[src/rtl/router_out_arb_pkg.sv]
// Shared constants and types for the router output-port arbiter: packet header
// field positions, input-direction indices and the output buffer state.
package router_out_arb_pkg;

  localparam int WIDTH_DEF  = 35;
  localparam int NUM_IN_DEF = 4;
  localparam int DEPTH_DEF  = 2;

  // Header fields are 2 bits each, located at pkt[WIDTH-<OFS> +: HDR_FIELD_W]
  localparam int HDR_FIELD_W = 2;
  localparam int HDR_W       = 8;
  localparam int SRC_X_OFS   = 2;
  localparam int SRC_Y_OFS   = 4;
  localparam int DST_X_OFS   = 6;
  localparam int DST_Y_OFS   = 8;

  localparam int DIR_W  = 0;
  localparam int DIR_N  = 1;
  localparam int DIR_S  = 2;
  localparam int DIR_PE = 3;

  typedef enum logic [1:0] {
    BUF_EMPTY   = 2'd0,
    BUF_PARTIAL = 2'd1,
    BUF_FULL    = 2'd2
  } buf_state_e;

  function automatic buf_state_e buf_classify(input int count, input int depth);
    if (count == 0)
      return BUF_EMPTY;
    else if (count >= depth)
      return BUF_FULL;
    else
      return BUF_PARTIAL;
  endfunction

endpackage

[src/rtl/pkt_fifo.sv]
// Circular packet buffer with registered head entry; push is ignored when full
// and pop is ignored when empty, so callers may drive them unqualified.
module pkt_fifo
  import router_out_arb_pkg::*;
#(
  parameter int WIDTH = WIDTH_DEF,
  parameter int DEPTH = DEPTH_DEF
) (
  input  logic             clk,
  input  logic             rst,
  input  logic             push_i,
  input  logic [WIDTH-1:0] push_data_i,
  input  logic             pop_i,
  output logic [WIDTH-1:0] head_o,
  output buf_state_e       state_o
);

  localparam int PW = (DEPTH > 1) ? $clog2(DEPTH) : 1;
  localparam int CW = $clog2(DEPTH + 1);
  localparam logic [PW-1:0] LAST_PTR = PW'(DEPTH - 1);
  localparam logic [CW-1:0] FULL_CNT = CW'(DEPTH);

  logic [DEPTH-1:0][WIDTH-1:0] mem_q;
  logic [PW-1:0]               wr_ptr_q, wr_ptr_d;
  logic [PW-1:0]               rd_ptr_q, rd_ptr_d;
  logic [CW-1:0]               count_q, count_d;
  logic                        push_ok, pop_ok;

  assign push_ok = push_i && (count_q != FULL_CNT);
  assign pop_ok  = pop_i && (count_q != '0);

  always_comb begin
    wr_ptr_d = wr_ptr_q;
    rd_ptr_d = rd_ptr_q;
    count_d  = count_q;
    if (push_ok)
      wr_ptr_d = (wr_ptr_q == LAST_PTR) ? '0 : wr_ptr_q + 1'b1;
    if (pop_ok)
      rd_ptr_d = (rd_ptr_q == LAST_PTR) ? '0 : rd_ptr_q + 1'b1;
    unique case ({push_ok, pop_ok})
      2'b10:   count_d = count_q + 1'b1;
      2'b01:   count_d = count_q - 1'b1;
      default: count_d = count_q;
    endcase
  end

  // Storage is cleared on reset so the head reads zero while empty
  always_ff @(posedge clk or posedge rst) begin
    if (rst) begin
      mem_q    <= '0;
      wr_ptr_q <= '0;
      rd_ptr_q <= '0;
      count_q  <= '0;
    end else begin
      if (push_ok)
        mem_q[wr_ptr_q] <= push_data_i;
      wr_ptr_q <= wr_ptr_d;
      rd_ptr_q <= rd_ptr_d;
      count_q  <= count_d;
    end
  end

  assign head_o  = mem_q[rd_ptr_q];
  assign state_o = buf_classify(int'(count_q), DEPTH);

endmodule

[src/rtl/router_out_arb.sv]
// Output-port arbiter of a mesh router: round-robin grant among input
// directions into a small packet buffer that feeds the outgoing link.
module router_out_arb
  import router_out_arb_pkg::*;
#(
  parameter int WIDTH  = WIDTH_DEF,
  parameter int NUM_IN = NUM_IN_DEF,
  parameter int DEPTH  = DEPTH_DEF
) (
  input  logic                          clk,
  input  logic                          rst,
  input  logic [NUM_IN-1:0]             in_valid,
  input  logic [NUM_IN-1:0][WIDTH-1:0]  in_data,
  output logic [NUM_IN-1:0]             in_ready,
  output logic                          out_valid,
  output logic [WIDTH-1:0]              out_data,
  input  logic                          out_ready,
  output logic [15:0]                   fwd_count
);

  localparam int PTR_W = (NUM_IN > 1) ? $clog2(NUM_IN) : 1;
  localparam logic [PTR_W-1:0] LAST_IDX = PTR_W'(NUM_IN - 1);

  logic [PTR_W-1:0] rr_ptr_q, rr_ptr_d;
  logic [15:0]      fwd_q, fwd_d;
  logic [PTR_W-1:0] gnt_idx;
  logic [PTR_W-1:0] scan_idx;
  logic             gnt_found;
  logic             buf_full;
  logic             in_xfer;
  logic             out_xfer;
  buf_state_e       buf_state;

  // Scan from rr_ptr upward with wraparound; first active requester wins
  always_comb begin
    gnt_found = 1'b0;
    gnt_idx   = '0;
    scan_idx  = '0;
    for (int k = 0; k < NUM_IN; k++) begin
      scan_idx = PTR_W'((int'(rr_ptr_q) + k) % NUM_IN);
      if (!gnt_found && in_valid[scan_idx]) begin
        gnt_found = 1'b1;
        gnt_idx   = scan_idx;
      end
    end
  end

  // Readiness ignores out_ready: a full buffer never accepts, even if draining
  assign buf_full  = (buf_state == BUF_FULL);
  assign in_ready  = (!rst && !buf_full && gnt_found) ? (NUM_IN'(1) << gnt_idx) : '0;
  assign in_xfer   = |(in_valid & in_ready);
  assign out_valid = (buf_state != BUF_EMPTY);
  assign out_xfer  = out_valid && out_ready;

  always_comb begin
    rr_ptr_d = rr_ptr_q;
    fwd_d    = fwd_q;
    if (in_xfer)
      rr_ptr_d = (gnt_idx == LAST_IDX) ? '0 : gnt_idx + 1'b1;
    if (out_xfer && (fwd_q != 16'hFFFF))
      fwd_d = fwd_q + 16'd1;
  end

  always_ff @(posedge clk or posedge rst) begin
    if (rst) begin
      rr_ptr_q <= '0;
      fwd_q    <= '0;
    end else begin
      rr_ptr_q <= rr_ptr_d;
      fwd_q    <= fwd_d;
    end
  end

  pkt_fifo #(
    .WIDTH (WIDTH),
    .DEPTH (DEPTH)
  ) u_fifo (
    .clk         (clk),
    .rst         (rst),
    .push_i      (in_xfer),
    .push_data_i (in_data[gnt_idx]),
    .pop_i       (out_ready),
    .head_o      (out_data),
    .state_o     (buf_state)
  );

  assign fwd_count = fwd_q;

endmodule

[config.mk]
export PLATFORM = asap7
export DESIGN_NAME = router_out_arb
export DESIGN_NICKNAME = d
export VERILOG_FILES = /design/src/rtl/router_out_arb_pkg.sv /design/src/rtl/pkt_fifo.sv /design/src/rtl/router_out_arb.sv
export SDC_FILE = /design/constraint.sdc
export NUM_CORES = 1
export LEC_CHECK = 0
export BUFFER_PORTS_ARGS = -buffer_cell BUFx2_ASAP7_75t_R
export CAP_MARGIN = 20
export CORE_MARGIN = 1
export CORE_UTILIZATION = 35
export CORNER = WC
export DETAILED_ROUTE_END_ITERATION = 12
export GPL_TIMING_DRIVEN = 1
export HOLD_SLACK_MARGIN = 12.0
export PLACE_DENSITY = 0.65
export SYNTH_ARGS = -nofsm -noshare
export SYNTH_HDL_FRONTEND = slang
export SYNTH_SLANG_ARGS = --single-unit
[constraint.sdc]
# times in ps, capacitances in fF
create_clock -name clk -period 1590 [get_ports clk]
set_clock_uncertainty 20 [all_clocks]
set_input_delay 238.5 -clock clk [delete_from_list [all_inputs] [get_ports clk]]
set_output_delay 238.5 -clock clk [all_outputs]
set_load 0.5 [all_outputs]
==> flow_results.org <==
** Critical path
- Worst reg2reg path endpoint :: u_fifo.mem_q[34]
- Required time worst endpoint :: roughly 1300 ps
- The worst setup path is of the input port to primary output kind.
- Tracing the worst setup path back leads to its startpoint at in_valid[1].
- In this run the worst path has a maximum fanout of between 40 and 50.
- On the worst path, the slowest cell contributes a delay of roughly 140 ps.
- Slowest CP cell :: BUFx2_ASAP7_75t_R
- The worst setup path is captured at a primary output.
- Worst Path Arrival :: approximately 700 ps
- CP most frequent cell :: BUFx2_ASAP7_75t_R
- Startpoint types :: input port
- The number of cells on the worst reg-to-reg path is 7.
- The setup check on the worst reg-to-reg path leaves a slack of around 840 ps.
- RR Startpoint :: rr_ptr_q[0]
- Critical Path, Cell by Cell :: BUFx2 > INVx1 > OA211x2 > BUFx2 > OA21x2 > AND3x1 > BUFx2

** Global routing
- Across every metal layer, demand over resource in global routing totals 0.0840.
- Remaining Overflow, GRT :: 0
- Wire length of the first global-routing pass :: 3.65 mm
- Entering global routing, the biggest net connects 71 pins.
- The number of global-route vias before repair is between 6k and 7k.

** Synthesis
- Unique cell type count in the Yosys netlist :: 28
- The synthesized design spends more area on one cell type than any other, namely DFFASRHQNx1_ASAP7_75t_R.
- The cell area that synthesis handed to floorplanning was roughly 94 um^2.
- Synthesis produced a netlist whose cell count is 639.
- Area contributors post-synth :: DFFASRHQNx1_ASAP7_75t_R (37%), AOI221x1_ASAP7_75t_R (15%), AOI21x1_ASAP7_75t_R (8.9%), OA211x2_ASAP7_75t_R (8.8%), AND2x2_ASAP7_75t_R (6.9%)
- Warnings, synthesis :: 1
- Synth top area share :: 0.370
- Post-synthesis sequential area ratio :: 0.370
- FF+latch count, synth :: between 90 and 100
- Dividing the synthesized area by the synthesized cell count gives about 0.15 um^2.

** STA
- Fmax :: ~1100 MHz
- Total Negative Setup Slacks :: 0 ps
- The hold violation count in the final report is 0.
- Final critical-path required period :: between 900 and 1000 ps
- Dividing the final minimum period by the clock period gives 0.596.
- For the pin with the worst max-slew slack, the measured transition is roughly 340 ps.
- Setup repair after global routing left no endpoint under its margin.
- Setup violations remaining at the end of the flow were counted as 0.
- Max-slew violation total from the final report :: 18
- The worst pin sits at a relative slew slack of -0.0711.
- Final worst setup slack :: 642 ps

** Final layout
- For this run, the number of standard cells in the final layout without fillers is around 1k.
- Post-layout net count :: about 1.0k
- Post-synthesis to final-layout area growth :: 21.4%
- Number of inserted filler cells in the final layout :: 1371
- The repair_antennas step left the layout with diodes totalling 0.
- Fraction of layout cells with a size suffix above 1 :: 0.483

** Die
- Die Wd :: approximately 18 um
- # rows :: 60
- The floorplan step set the die height to around 18 um.
- Die Outline Area :: 339 um^2
- between 200 and 250 I/O pins were placed.
- The total area inside the core boundary comes to roughly 270 um^2.
- Starting density of the core :: 0.356

** Clocking
- Hold repair after CTS inserted 0 buffers.
- TritonCTS created 9 clock buffers.
- Sink count of the clock tree :: between 90 and 100
- Total of cells resized after clock tree synthesis :: 0
- Post CTS Setup Buffer Count :: 0
- Maximum level of the CTS H-tree :: 3
- At the later pin of the worst-skew pair, clock insertion delay measures 98 ps.
- Clock Pin Slew Worst Setup and Hold Paths :: 42 ps
- CTS tree :: done
- The root buffer cell chosen for the clock tree is BUFx4_ASAP7_75t_R.
- Clock Path Buffers :: 2

** Flow run
- Number of maximum-capacitance constraint violations :: 0

** Routing
- Total number of vias :: 7407
- Iteration-0 DRC Markers :: about 170
- Detailed routing placed a total of about 1.2 mm of wire on M3.
- In the routed design, unresolved DRC markers number 0.
- Detailed-route vias per instance :: slightly above 7
- In this run the remaining antenna-violating nets after routing total 0.
- Summed over all nets, wire length on M4 after detailed routing comes to between 200 and 250 um.
- Final WL :: approximately 2.4 mm
- The first detailed-routing pass took 3 iterations.
- Highest routed layer :: M5
- For this block, wires on M2 add up to between 800 and 900 um.
- Wirelength per Cell :: 2.32 um

** Placed design
- After legalization and detailed placement, the total HPWL measured 1.74 mm.
- In this run the tool buffered the top-level ports with 202 buffer cells.
- Prior to clock tree synthesis, the placed netlist has a worst setup slack of about 640 ps.
- Weighted congestion at the end of routability-driven global placement :: ~0.55
- After detailed placement, the design holds a cell count of between 1k and 1.5k.

** Worst hold path
- The worst hold path terminates at u_fifo.count_q[1].
- Start point of the worst hold path :: u_fifo.count_q[1]
- Worst min-delay path class :: flop to flop
- Counting instances, the worst hold path has a depth of 1.

** Power and ir drop
- Leakage power total :: between 900 and 1000 nW
- IR analysis of the VDD net gives a maximum drop of between 0.8 and 0.9 mV.
- Cell Pwr Density :: 2770 nW/um^2

** Outcome
- Run status :: complete, but fails checks
- Violated checks :: slew limit
==> state kept, by name, summed over array words and instances, names as in the netlist <==
| name | count |
|---|---|
| rr_ptr_q | 2 |
| fwd_count | 16 |
| u_fifo.count_q | 2 |
| u_fifo.wr_ptr_q | 1 |
| u_fifo.rd_ptr_q | 1 |
| u_fifo.mem_q | 70 |
==> Yosys cell counts <==
cell type / number
BUFx3_ASAP7_75t_R: 13
DFFASRHQNx1_ASAP7_75t_R: 92
AO221x1_ASAP7_75t_R: 2
INVx1_ASAP7_75t_R: 60
AND3x2_ASAP7_75t_R: 1
OAI21x1_ASAP7_75t_R: 6
AO21x1_ASAP7_75t_R: 4
NOR2x1_ASAP7_75t_R: 4
NAND2x1_ASAP7_75t_R: 41
OA21x2_ASAP7_75t_R: 38
OR3x1_ASAP7_75t_R: 1
TIEHIx1_ASAP7_75t_R: 1
AND3x1_ASAP7_75t_R: 7
BUFx6f_ASAP7_75t_R: 1
OR5x1_ASAP7_75t_R: 4
OR4x2_ASAP7_75t_R: 2
OR3x2_ASAP7_75t_R: 3
NOR2x2_ASAP7_75t_R: 1
XNOR2x2_ASAP7_75t_R: 9
XNOR2x1_ASAP7_75t_R: 6
OA211x2_ASAP7_75t_R: 71
BUFx2_ASAP7_75t_R: 49
AOI21x1_ASAP7_75t_R: 72
AOI22x1_ASAP7_75t_R: 1
AOI221x1_ASAP7_75t_R: 70
XOR2x2_ASAP7_75t_R: 1
AND2x2_ASAP7_75t_R: 74
OR4x1_ASAP7_75t_R: 5
==> metrics by stage <==
stage	hold slack (ps)	instance area [um^2]	total power [mW]	util
after floorplan	68.7	98.2	0.251	-
after global placement	76.0	113	0.288	0.425
after detailed placement	77.6	113	0.289	0.425
after CTS	76.4	114	0.320	0.432
after global routing	81.5	114	0.332	0.432
final	75.6	114	0.318	0.432
==> worst max-delay path, delay by kind of cell <==
kind	cells	cell delay [ps]
AOI/OAI and AO/OA	2	181
buffers and inverters	4	221
and+or+nand+nor	1	39
==> worst max-delay path by stage <==
stage	end	slack, ps	depth (start not counted)
after floorplan	in_ready[0]	382	4
after global placement	in_ready[2]	645	7
after detailed placement	in_ready[2]	643	7
after CTS	in_ready[2]	644	7
after global routing	in_ready[2]	623	7
final	in_ready[2]	642	7
==> cell type report <==
cell class,instances,area (um^2),share of cell area
timing repair buffer,215,15.8,0.138
multi-input combinational,423,51.9,0.453
inverter,60,2.67,0.0233
sequential,92,34.9,0.305
tap,120,3.50,0.0306
clock inverter,3,0.233,0.00204
clock buffer,13,1.44,0.0126
tie,92,4.02,0.0352
==> cells in the final DEF (no fill, tap or decap) <==
cell type	n
NOR2x2_ASAP7_75t_R	1
INVx1_ASAP7_75t_R	59
OR5x1_ASAP7_75t_R	4
OA211x2_ASAP7_75t_R	71
AND3x2_ASAP7_75t_R	1
XNOR2x1_ASAP7_75t_R	6
NAND2x1_ASAP7_75t_R	41
XOR2x2_ASAP7_75t_R	1
AO21x1_ASAP7_75t_R	2
OR4x1_ASAP7_75t_R	5
NOR2x1_ASAP7_75t_R	4
AND2x2_ASAP7_75t_R	74
OR4x2_ASAP7_75t_R	2
AOI221x1_ASAP7_75t_R	70
BUFx2_ASAP7_75t_R	215
AND3x1_ASAP7_75t_R	7
TIEHIx1_ASAP7_75t_R	92
BUFx4_ASAP7_75t_R	9
OR3x2_ASAP7_75t_R	3
OA21x2_ASAP7_75t_R	38
OR3x1_ASAP7_75t_R	1
XNOR2x2_ASAP7_75t_R	9
BUFx10_ASAP7_75t_R	1
BUFx6f_ASAP7_75t_R	1
AOI22x1_ASAP7_75t_R	1
AO221x1_ASAP7_75t_R	2
BUFx8_ASAP7_75t_R	1
INVx3_ASAP7_75t_R	2
OAI21x1_ASAP7_75t_R	6
AOI21x1_ASAP7_75t_R	72
INVx4_ASAP7_75t_R	2
AO21x2_ASAP7_75t_R	2
BUFx5_ASAP7_75t_R	1
DFFASRHQNx1_ASAP7_75t_R	92
==> where the power goes <==
group,internal [mW],switching [mW]
clock network,0.0133,0.0176
logic,0.0889,0.0897
registers,0.0898,0.0171
==> per-layer routing <==
layer | vias to the layer above | global-route usage
M7 | - | 0
M6 | 0 | 0
M1 | 2722 | -
M2 | 4093 | 0.180
M4 | 137 | 0.0336
M3 | 455 | 0.168
M5 | 0 | 0.0319
==> kinds of logic (layout without fill, tap and decap cells) <==
| group | after synthesis | count (layout) | synth area share |
|---|---|---|---|
| AO/OA/AOI/OAI | 264 | 264 | 0.385 |
| AND/OR/NAND/NOR | 143 | 143 | 0.137 |
| buffers and inverters | 123 | 291 | 0.0794 |
| flip-flops | 92 | 92 | 0.370 |
| XOR/XNOR | 16 | 16 | 0.0282 |
| other | 1 | 92 | 0.000464 |
No activity file was read; power rests on OpenSTA's default activity.
